[config.mk]
export PLATFORM = ihp-sg13g2
export DESIGN_NAME = i2c_wr_queue
export DESIGN_NICKNAME = d
export VERILOG_FILES = /design/src/rtl/i2c_pkg.sv /design/src/rtl/i2c_req_fifo.sv /design/src/rtl/i2c_wr_queue.sv
export SDC_FILE = /design/constraint.sdc
export NUM_CORES = 1
export LEC_CHECK = 0
export BUFFER_PORTS_ARGS = -buffer_cell sg13g2_buf_1
export CAP_MARGIN = 20
export CORE_UTILIZATION = 64
export CTS_CLUSTER_SIZE = 6
export DETAILED_ROUTE_END_ITERATION = 7
export GPL_TIMING_DRIVEN = 1
export PLACE_DENSITY_LB_ADDON = 0.25
export SYNTH_ARGS = -nofsm -noshare
export SYNTH_HDL_FRONTEND = slang
export SYNTH_SLANG_ARGS = --single-unit
[constraint.sdc]
create_clock -name clk -period 2.5 [get_ports clk]
set_input_delay 0.25 -clock clk [delete_from_list [all_inputs] [get_ports clk]]
set_output_delay 0.25 -clock clk [all_outputs]
set_load 0.005 [all_outputs]
[src/rtl/i2c_pkg.sv]
// Shared types for the I2C register-write queue: issuer states and the
// queued request record.
package i2c_pkg;

  localparam int I2C_ADDR_W = 7;

  typedef enum logic [2:0] {
    Q_IDLE,
    Q_ISSUE,
    Q_WAIT,
    Q_BACKOFF,
    Q_RETIRE
  } qstate_t;

  typedef struct packed {
    logic [I2C_ADDR_W-1:0] slave;
    logic [7:0]            reg_addr;
    logic [7:0]            data;
  } i2c_wr_req_t;

endpackage

[src/rtl/i2c_req_fifo.sv]
// Show-ahead circular FIFO with separate occupancy count; the head reads as
// zero while the FIFO is empty.
module i2c_req_fifo
  import i2c_pkg::*;
#(
  parameter int DEPTH = 4,
  parameter int W     = $bits(i2c_wr_req_t)
) (
  input  logic                     clk,
  input  logic                     rst,
  input  logic                     push,
  input  logic [W-1:0]             din,
  input  logic                     pop,
  output logic [W-1:0]             dout,
  output logic [$clog2(DEPTH):0]   count,
  output logic                     full
);

  localparam int AW = $clog2(DEPTH);
  localparam int CW = AW + 1;
  localparam logic [CW-1:0] FULL_CNT = CW'(DEPTH);

  logic [W-1:0]  mem_q [DEPTH];
  logic [W-1:0]  mem_d [DEPTH];
  logic [AW-1:0] wr_ptr_q, wr_ptr_d;
  logic [AW-1:0] rd_ptr_q, rd_ptr_d;
  logic [CW-1:0] count_q, count_d;
  logic          do_push, do_pop;

  always_comb begin
    mem_d    = mem_q;
    wr_ptr_d = wr_ptr_q;
    rd_ptr_d = rd_ptr_q;
    count_d  = count_q;
    do_push  = push && (count_q != FULL_CNT);
    do_pop   = pop && (count_q != '0);
    if (do_push) begin
      mem_d[wr_ptr_q] = din;
      wr_ptr_d        = wr_ptr_q + AW'(1);
    end
    if (do_pop) begin
      rd_ptr_d = rd_ptr_q + AW'(1);
    end
    case ({do_push, do_pop})
      2'b10:   count_d = count_q + CW'(1);
      2'b01:   count_d = count_q - CW'(1);
      default: count_d = count_q;
    endcase
  end

  always_ff @(posedge clk) begin
    if (rst) begin
      for (int unsigned i = 0; i < DEPTH; i++) begin
        mem_q[i] <= '0;
      end
      wr_ptr_q <= '0;
      rd_ptr_q <= '0;
      count_q  <= '0;
    end else begin
      mem_q    <= mem_d;
      wr_ptr_q <= wr_ptr_d;
      rd_ptr_q <= rd_ptr_d;
      count_q  <= count_d;
    end
  end

  assign dout  = (count_q != '0) ? mem_q[rd_ptr_q] : '0;
  assign count = count_q;
  assign full  = (count_q == FULL_CNT);

endmodule

[src/rtl/i2c_wr_queue.sv]
// Register-write command queue: buffers host requests and issues them one at
// a time to the I2C write master, retrying NACKs after a fixed back-off.
module i2c_wr_queue
  import i2c_pkg::*;
#(
  parameter int DEPTH       = 4,
  parameter int MAX_RETRY   = 2,
  parameter int BACKOFF_CYC = 32
) (
  input  logic                    clk,
  input  logic                    rst,
  input  logic                    req_valid,
  output logic                    req_ready,
  input  logic [I2C_ADDR_W-1:0]   req_slave,
  input  logic [7:0]              req_reg,
  input  logic [7:0]              req_data,
  output logic                    m_start,
  output logic [I2C_ADDR_W-1:0]   m_slave,
  output logic [7:0]              m_reg,
  output logic [7:0]              m_data,
  input  logic                    m_busy,
  input  logic                    m_done,
  input  logic                    m_nack,
  output logic                    err_valid,
  output logic [I2C_ADDR_W-1:0]   err_slave,
  output logic [7:0]              err_reg,
  output logic [$clog2(DEPTH):0]  level,
  output logic                    idle
);

  localparam int LW = $clog2(DEPTH) + 1;
  localparam int RW = (MAX_RETRY > 0) ? $clog2(MAX_RETRY + 1) : 1;
  localparam int BW = (BACKOFF_CYC > 1) ? $clog2(BACKOFF_CYC) : 1;
  localparam logic [RW-1:0] RETRY_MAX = RW'(MAX_RETRY);
  localparam logic [BW-1:0] BOFF_LOAD = BW'(BACKOFF_CYC - 1);

  i2c_wr_req_t req_in, head;
  logic        fifo_full, push, pop;
  logic [LW-1:0] count;

  qstate_t                 state_q, state_d;
  logic [RW-1:0]           retry_q, retry_d;
  logic [BW-1:0]           boff_q, boff_d;
  logic                    err_valid_q, err_valid_d;
  logic [I2C_ADDR_W-1:0]   err_slave_q, err_slave_d;
  logic [7:0]              err_reg_q, err_reg_d;

  assign req_in    = '{slave: req_slave, reg_addr: req_reg, data: req_data};
  // Ready follows the registered count, so a pop frees its slot one cycle later.
  assign req_ready = !fifo_full;
  assign push      = req_valid && !fifo_full;

  i2c_req_fifo #(
    .DEPTH(DEPTH),
    .W    ($bits(i2c_wr_req_t))
  ) u_fifo (
    .clk  (clk),
    .rst  (rst),
    .push (push),
    .din  (req_in),
    .pop  (pop),
    .dout (head),
    .count(count),
    .full (fifo_full)
  );

  always_comb begin
    state_d     = state_q;
    retry_d     = retry_q;
    boff_d      = boff_q;
    err_valid_d = 1'b0;
    err_slave_d = err_slave_q;
    err_reg_d   = err_reg_q;
    pop         = 1'b0;
    m_start     = 1'b0;
    case (state_q)
      Q_IDLE: begin
        retry_d = '0;
        if (count != '0) state_d = Q_ISSUE;
      end
      Q_ISSUE: begin
        if (!m_busy) begin
          m_start = 1'b1;
          state_d = Q_WAIT;
        end
      end
      Q_WAIT: begin
        if (m_done) begin
          if (!m_nack) begin
            state_d = Q_RETIRE;
          end else if (retry_q < RETRY_MAX) begin
            retry_d = retry_q + RW'(1);
            boff_d  = BOFF_LOAD;
            state_d = Q_BACKOFF;
          end else begin
            err_valid_d = 1'b1;
            err_slave_d = head.slave;
            err_reg_d   = head.reg_addr;
            state_d     = Q_RETIRE;
          end
        end
      end
      Q_BACKOFF: begin
        if (boff_q == '0) state_d = Q_ISSUE;
        else              boff_d  = boff_q - BW'(1);
      end
      Q_RETIRE: begin
        pop     = 1'b1;
        retry_d = '0;
        state_d = (count > LW'(1)) ? Q_ISSUE : Q_IDLE;
      end
      default: state_d = Q_IDLE;
    endcase
  end

  always_ff @(posedge clk) begin
    if (rst) begin
      state_q     <= Q_IDLE;
      retry_q     <= '0;
      boff_q      <= '0;
      err_valid_q <= 1'b0;
      err_slave_q <= '0;
      err_reg_q   <= '0;
    end else begin
      state_q     <= state_d;
      retry_q     <= retry_d;
      boff_q      <= boff_d;
      err_valid_q <= err_valid_d;
      err_slave_q <= err_slave_d;
      err_reg_q   <= err_reg_d;
    end
  end

  assign m_slave   = head.slave;
  assign m_reg     = head.reg_addr;
  assign m_data    = head.data;
  assign err_valid = err_valid_q;
  assign err_slave = err_slave_q;
  assign err_reg   = err_reg_q;
  assign level     = count;
  assign idle      = (count == '0) && (state_q == Q_IDLE);

endmodule

# Word-level counts from Yosys, hierarchy flattened
# Cells that the tools add are included.
# W data, S select, Z words.
# classes
addsub	6
mul	0
n_div	0
magnitude_cmp	5
n_eq_ne	15
n_shift	0
muxes	29
n_bitwise	6
reduce_logical	19
# op_table
op	count
$bwmux W92	1
$mux W23	4
$bmux W23 S2	1
$demux W23 S2	1
$mux W5	4
$mux W3	6
$pmux W3 S5	1
$ne A2 B2 Y1 const B	6
$reduce_and A4 Y1	3
$pmux W5 S2	1
$add A2 B1 Y2 const B	3
$eq A3 B2 Y1 const B	2
$eq A3 B3 Y1 const B	2
$ge A3 B3 Y1 const B	2
$logic_not A3 Y1	2
$mux W2	3
$not A2 Y3	2
$pmux W3 S2	1
$reduce_bool A2 Y1	3
$logic_and A1 B1 Y1	5
$logic_not A5 Y1	1
$mux W1	5
$reduce_and A5 Y1	1
$sub A5 B1 Y5 const B	1
16 further kinds	19
# totals
register_bits	125
latch_bits	0
ram_bits	0
rom_bits	0
input_bits	29
output_inout_bits	45
word_cells	93
n_memories	0

# Depth between registers and ports, before layout
# Gate-level depths: netlist of run 1.
# logic_depth
depth_word	6
ltp_mapped	7
depth_no_buf	4

# Modules after synthesis
# Synthesis of run 1 repeated with hierarchy kept, for this count alone.
# hier_totals
hier_cells	664
area_unflattened_um2	11974.9
# modules_own_cells
module	instances	cells_each	area_each_um2	seq_area_each_um2
i2c_req_fifo	1	516	9563.7	4849.9
i2c_wr_queue	1	148	2411.3	1273.7

# Least setup slack after synthesis of run 1
# No wires, ideal clock.
# synth_timing
path_kind	register to register
start	register u_fifo.count_q[0], in the netlist u_fifo.count[0]
end	register u_fifo.mem_q[26] (netlist bit)
setup_time_ns	0.122
arrival_time_ns	1.006
required_time_ns	2.378
setup_slack_ns	1.372
path_stages_with_launch	7
n_path_buf	2
synth_period_minus_slack_ns	1.128
cell_sequence	dfrbpq_1 > buf_16 > nor2_2 > a21o_2 > nor3_2 > buf_8 > mux2_1
# synth_via
elab_chain_cells	4
word_cells_on_any_way	5
cone_classes	2 x eq/ne; 3 x reduce/logical
# synth_rtl
element	line_no	source
from (decl)	i2c_req_fifo.sv:27	logic [CW-1:0] count_q, count_d;
from (signal assigned)	i2c_req_fifo.sv:63	count_q <= count_d;
$eq A3 B3 Y1	i2c_req_fifo.sv:69	assign full = (count_q == FULL_CNT);
$logic_not A1 Y1	i2c_wr_queue.sv:51	assign push = req_valid && !fifo_full;
$logic_and A1 B1 Y1	i2c_wr_queue.sv:51	
$logic_and A1 B1 Y1 (*)	i2c_req_fifo.sv:35	do_push = push && (count_q != FULL_CNT);
to (signal assigned)	i2c_req_fifo.sv:60	mem_q <= mem_d;
to (decl)	i2c_req_fifo.sv:23	logic [W-1:0] mem_q [DEPTH];
# Every way passes the cells marked *; elsewhere a longest branch is shown, timed or not.
# A chain may end at the register's enable or synchronous reset.

# Worst setup path in the final report of run 1
# layout_timing
start	register u_fifo.rd_ptr_q[0]
end	output port m_slave[3]
# layout_via
elab_chain_cells	5
# layout_rtl
element	line_no	source
from (decl)	i2c_req_fifo.sv:26	logic [AW-1:0] rd_ptr_q, rd_ptr_d;
from (signal assigned)	i2c_req_fifo.sv:62	rd_ptr_q <= rd_ptr_d;
$not A2 Y3 (implied by the code)	i2c_req_fifo.sv:67	assign dout = (count_q != '0) ? mem_q[rd_ptr_q] : '0;
$bmux W23 S2	i2c_req_fifo.sv:67	
$mux W23 (implied by the code) (2 in a row)	i2c_req_fifo.sv:67	
$mux W23	i2c_req_fifo.sv:67	
to (decl)	i2c_wr_queue.sv:18	output logic [I2C_ADDR_W-1:0] m_slave,
# Every way passes these cells. The select of a mux whose other input is x is not followed.

==> results.yml, run 1 <==
sta:
  fmax_mhz: 508
  post-route-period-util: 0.787
  relSlewSlack: 0.837
  maxSlewViolCount: 0
  setup_viol: 0
  worstMarginPinSlew_ns: 0.409
  finClkSkew_ns: 0.00990
  tns_ns: 0
  period_needed_ns: 1.97
  setup_ws_ns: 0.532
  drv_fanout: 1
  grt_setup_unrepaired: "no"
  finalHoldViolCount: 0
final_layout:
  drive_gt1_frac: 0.0700
  largest_reg_flops: 92
  diodes: 0
  fillers: 747
  final_nets: 914
  area_delta_synth_final_pct: 17.9
  post-route-util: 0.786
synthesis:
  syn_area_sq_um: 12100
  yosys.cell_types.count: 37
  synthCells: 622
  yosys_warnings: 1
  syn_avg_cell_area_sq_um: 19.4
  yosysTopAreaCellShare: 0.508
  synth_area_leaders: "dfrbpq_1 51%, mux4_1 7.3%, mux2_1 6.6%"
  yosysMostFrequentCell: "dfrbpq_1"
  ys_seq_elements: 125
  yosysTopAreaCell: "dfrbpq_1"
  ys_seq_area_frac: 0.508
  synth_flop_cell: "dfrbpq_1"
  synth_common_cells: "125 x dfrbpq_1, 72 x nor2b_1, 54 x a21oi_1"
outcome:
  outcome: "finished, violations left"
  violations: "max-fanout violations"
cts:
  clock_sinks: 125
  cts_tree: "done"
  cts_resized: 0
  h-tree-depth: 5
  cts_made_buffers: 49
  cts_buffer_depth: 3
  postCtsSetupBuffers: 0
  holdBufCountCts: 0
  clk_latency_ns: 0.42
  cts_root_buffer: "buf_4"
  cts.reportedPaths.clkPinSlew_ns: 0.04
detailed_routing:
  drt-initial-drc-count: 279
  drt-pass1-iter-count: 4
  route.detailed.drc: 0
  routed_wl_mm: 23.3
  routed_via_density: 6.08
  ant_nets: 0
  dr_total_vias: 5391
  wire_per_inst_microns: 26.3
setup_path:
  crit_arrival_ns: 1.72
  start_kind: "flop"
  cp.required_ns: 2.25
  crit_type: "flop to output pin"
  cp-end-kind: "output pin"
  path_max_fanout: 8
flow_run:
  cap_violations: 0
die:
  fp-row-count: 35
  die_area_sq_um: 29700
  die_h_microns: 172
  taps: 0
  core_sq_um: 18100
  die_w_microns: 172
  io_pins: 74
  initial_utilization: 0.667
grt:
  antenna_found_initial: 0
  gr-total-overflow: 0
  grt_pass1_wl_mm: 36.6
  grt_max_degree: 17
  groute.usage.overall: 0.107
  grt_pass1_vias: 5531
min_path:
  min_path_type: "input port to flop"
placement:
  dp_slack_ns: 0.951
  io_buffers: 73
  place_congestion: 0.478
  dp_hpwl_mm: 17.4
pwr:
  clkPwrFrac: 0.323
  intPower_mw: 3.93
  p_switching_mw: 0.870
  p_total_mw: 4.80
  p_leak_nw: 319
  irDropWorstVdd_mv: 3.87
  p_sw_frac: 0.181
  pwr-share-seq: 0.592
  power_frac_comb: 0.085
  p_per_area_nw_per_um2: 337
## per-layer routing
layer / part of all wire / GRT usage / routed length (microns) / up-vias
Metal2: 0.51 / 0.267 / 11900 / 2475
Metal4: 0.037 / 0.00123 / 872 / 2
Metal1: - / - / - / 2728
Metal5: 0.00056 / 0 / 13 / -
Metal3: 0.45 / 0.171 / 10500 / 186
## layout make-up
| type | instances | area, sq um | share of cell area |
|---|---|---|---|
| flip-flops and latches | 125 | 6120 | 0.430 |
| clock inverters | 3 | 16.3 | 0.00115 |
| inverters | 9 | 49.0 | 0.00344 |
| clock buffers | 49 | 856 | 0.0602 |
| tie cells | 125 | 907 | 0.0638 |
| multi-input cells | 425 | 5180 | 0.364 |
| repair buffers | 150 | 1090 | 0.0767 |
## worst paths after layout
kind | start | slack [ns] | cells after the start | endpoint
hold reg to reg | err_slave[2]$_SDFFE_PP0P_ | 0.31 | 1 | err_slave[2]$_SDFFE_PP0P_
setup reg to reg | u_fifo.count[2]$_SDFFE_PP0P_ | 0.93 | 5 | u_fifo.mem_q[32]$_SDFFE_PP0P_
hold / removal | req_data[4] | 0.02 | 3 | u_fifo.mem_q[50]$_SDFFE_PP0P_
setup / recovery | u_fifo.rd_ptr_q[0]$_SDFFE_PP0P_ | 0.53 | 4 | m_slave[3]
## cells by family after synthesis
logic type,synth area share
and+or+nand+nor,0.174
AOI/OAI and AO/OA,0.105
DFF,0.508
buffers and inverters,0.0624
muxes,0.144
xor gates and xnor gates,0.00602
other,0.000602
## cells in the final DEF, fill, tap and decap left out
cell and instances:
buf_4 33, nor2b_1 72, nand3_1 48, and4_1 1, dfrbpq_1 125, o21ai_1 53
nand2b_1 2, a21oi_1 54, inv_1 12, and2_1 24, nand3b_1 4, a21o_2 1
mux4_1 23, or2_1 3, a221oi_1 3, tiehi 125, nor2_2 1, nor3_1 14
a21oi_2 1, buf_8 16, nor4_1 7, mux2_1 44, nor3_2 3, a21o_1 17
or3_2 2, buf_1 149, buf_2 1, xnor2_1 4, nand2b_2 1, nor2_1 12
nand2_1 6, xor2_1 1, nand4_1 2, mux2_2 3, a22oi_1 1, and3_1 18
## power by group through the flow
stage | Combinational (mW) | Clock, mW | Sequential (mW)
2_1_floorplan | 0.327 | 0 | 2.85
3_3_place_gp | 0.382 | 0 | 2.87
3_5_place_dp | 0.396 | 0 | 2.87
4_1_cts | 0.401 | 1.55 | 2.84
5_1_grt | 0.449 | 1.65 | 2.85
6_report | 0.407 | 1.55 | 2.84
## through the flow
step / instances / hold slack, ns / area (sq um)
after global routing: 886 / 0.00582 / 14200
after CTS: 886 / 0.0145 / 14200
final: 886 / 0.0237 / 14200
after global placement: 834 / 0.294 / 13400
after detailed placement: 834 / 0.300 / 13400
after floorplan: 746 / 0.275 / 13000
## worst max-delay path, stage by stage (launching register included)
cell      delay [ns]
dfrbpq_1        0.37
buf_1           0.41
mux4_1          0.32
and2_1          0.11
buf_1           0.08
Power figures use the tool's default switching activity.
==> inputs of run 2 (changes only) <==
--- a/config.mk
+++ b/config.mk
@@ -7,7 +7,7 @@
 export LEC_CHECK = 0
 export BUFFER_PORTS_ARGS = -buffer_cell sg13g2_buf_1
 export CAP_MARGIN = 20
-export CORE_UTILIZATION = 64
+export CORE_UTILIZATION = 53
 export CTS_CLUSTER_SIZE = 6
 export DETAILED_ROUTE_END_ITERATION = 7
 export GPL_TIMING_DRIVEN = 1
==> constraint.sdc (replaced) <==
create_clock -name clk -period 1.73 [get_ports clk]
set_input_delay 0.173 -clock clk [delete_from_list [all_inputs] [get_ports clk]]
set_output_delay 0.173 -clock clk [all_outputs]
set_load 0.005 [all_outputs]
==> run 2 against run 1 <==
Compared with the run above:
- the run still ends with max-fanout violations unresolved
- global-route usage is 1.6 points lower
- sequential share of layout area is 2.5 points lower
- critical path depth is 1 higher
- critical path type unchanged
- largest cell class unchanged
- largest power group unchanged
==> results.yml, run 2 (synthesized netlist as in run 1, its figures left out) <==
grt:
  gr-usage-metal2: 0.229
  antenna_found_initial: 0
  metal4_usage: 0.000779
  grt_pass1_wl_mm: 36.3
  grt_use_metal3: 0.144
  grt_pass1_vias: 5560
  grt_max_degree: 17
  grt_busiest_layer: "Metal2"
  groute.usage.overall: 0.0911
  gr-total-overflow: 0
setup_path:
  crit_slowest_cell: "dfrbpq_1"
  crit_type: "flop to output pin"
  cp.required_ns: 1.56
  start_kind: "flop"
  max_stage_delay_ns: 0.25
  worstPathCellList: "or3_2 > buf_1 > buf_1 > and2_1 > buf_1"
  crit_arrival_ns: 1.36
  path_max_fanout: 8
  crit_path_frequent_cell: "buf_1"
  cp-end-kind: "output pin"
die:
  taps: 0
  die_w_microns: 186
  die_h_microns: 186
  core_sq_um: 22100
  initial_utilization: 0.545
  fp-row-count: 39
  die_area_sq_um: 34600
  io_pins: 74
sta:
  worstMarginPinSlew_ns: 0.302
  relSlewSlack: 0.879
  grt_setup_unrepaired: "no"
  drv_fanout: 1
  finClkSkew_ns: 0.00805
  finalHoldViolCount: 0
  setup_viol: 0
  fmax_mhz: 650
  post-route-period-util: 0.889
  holdWs_ns: 0.0147
  tns_ns: 0
  maxSlewViolCount: 0
  period_needed_ns: 1.54
detailed_routing:
  drt-pass1-iter-count: 4
  dr_total_vias: 5295
  wire_per_inst_microns: 25.2
  route.detailed.drc: 0
  drt-initial-drc-count: 379
  routed_via_density: 5.88
  ant_nets: 0
  routed_wl_mm: 22.7
outcome:
  outcome: "finished, violations left"
  violations: "max-fanout violations"
placement:
  placed_cells: 839
  io_buffers: 73
  place_congestion: 0.476
  dp_hpwl_mm: 16.8
final_layout:
  mostFrequentLayoutCells: "143 x buf_1, 125 x tiehi, 124 x dfrbpq_1, 72 x nor2b_1, 54 x a21oi_1"
  final_nets: 928
  area_delta_synth_final_pct: 25.2
  fin_cells: 900
  largest_reg_flops: 92
  mostFrequentLayoutCell: "buf_1"
  drive_gt1_frac: 0.0822
  diodes: 0
cts:
  clk_latency_ns: 0.37
  h-tree-depth: 5
  cts.reportedPaths.clkPinSlew_ns: 0.02
  clock_sinks: 125
  cts_made_buffers: 49
  cts_tree: "done"
  cts_root_buffer: "buf_8"
  cts_buffer_depth: 3
pwr:
  p_leak_nw: 542
  irDropWorstVdd_mv: 6.98
  p_per_area_nw_per_um2: 567
flow_run:
  cap_violations: 0
min_path:
  min_path_type: "input port to flop"
-- run 2: cell count changes in the layout (fill, tap and decap cells not counted) --
cell	change
buf_4	-31
buf_8	+18
buf_16	+16
dlygate4sd3_1	+9
buf_2	+8
buf_1	-6
dfrbpq_1	-1
dfrbpq_2	+1
-- run 2: what timing repair did --
item,in CTS,in global routing
hold endpoints to repair,12,0
gates resized for setup,0,1
setup buffers,0,0
endpoints found under the setup margin,0,2
hold buffers,9,0
-- run 2: final cells by class --
| cell class | instances | area, sq um |
|---|---|---|
| Timing Repair Buffer | 164 | 1320 |
| Multi-Input combinational cell | 425 | 5180 |
| Inverter | 9 | 49.0 |
| Sequential cell | 125 | 6130 |
| Tie cell | 125 | 907 |
| Fill cell | 1015 | 7050 |
| Clock inverter | 3 | 16.3 |
| Clock buffer | 49 | 1500 |
-- run 2: power breakdown --
group	total, mW	internal [mW]	switching, mW
logic	0.600	0.260	0.340
registers	4.12	4.07	0.0503
clock network	3.85	2.74	1.11
total	8.57	7.07	1.50
-- run 2: worst max-delay path, delay by kind of cell, from the launching register on --
family / cells / cell delay [ns]
buf+inv: 3 / 0.41
flops: 1 / 0.25
simple gates: 2 / 0.33
-- run 2: metal layers --
metal / part of all wire / up-vias / routed length (microns)
Metal5: 0 / - / 0
Metal4: 0.023 / 0 / 518
Metal3: 0.45 / 104 / 10200
Metal2: 0.53 / 2426 / 12000
Metal1: - / 2765 / -
-- run 2: worst paths after layout --
check                                                     to  depth (start not counted)  slack, ns                            start
worst max-delay path                                m_reg[1]                          5       0.19     u_fifo.count[2]$_SDFFE_PP0P_
worst max register to register  u_fifo.mem_q[2]$_SDFFE_PP0P_                          6       0.41  u_fifo.wr_ptr_q[1]$_SDFFE_PP0P_
worst min register to register       err_reg[2]$_SDFFE_PP0P_                          1       0.31          err_reg[2]$_SDFFE_PP0P_
worst min-delay path            u_fifo.mem_q[6]$_SDFFE_PP0P_                          3       0.01                      req_data[6]
-- run 2: through the flow --
stage | total power, mW | utilization | worst slack (ns) | area (sq um)
detailed placement | 4.72 | 0.607 | 0.418 | 13400
CTS | 8.59 | 0.682 | 0.0269 | 15100
finish | 8.57 | 0.682 | 0.192 | 15100
floorplan | 4.60 | - | 0.602 | 13000
global route | 8.82 | 0.682 | 0.0815 | 15100
global placement | 4.70 | 0.607 | 0.443 | 13400
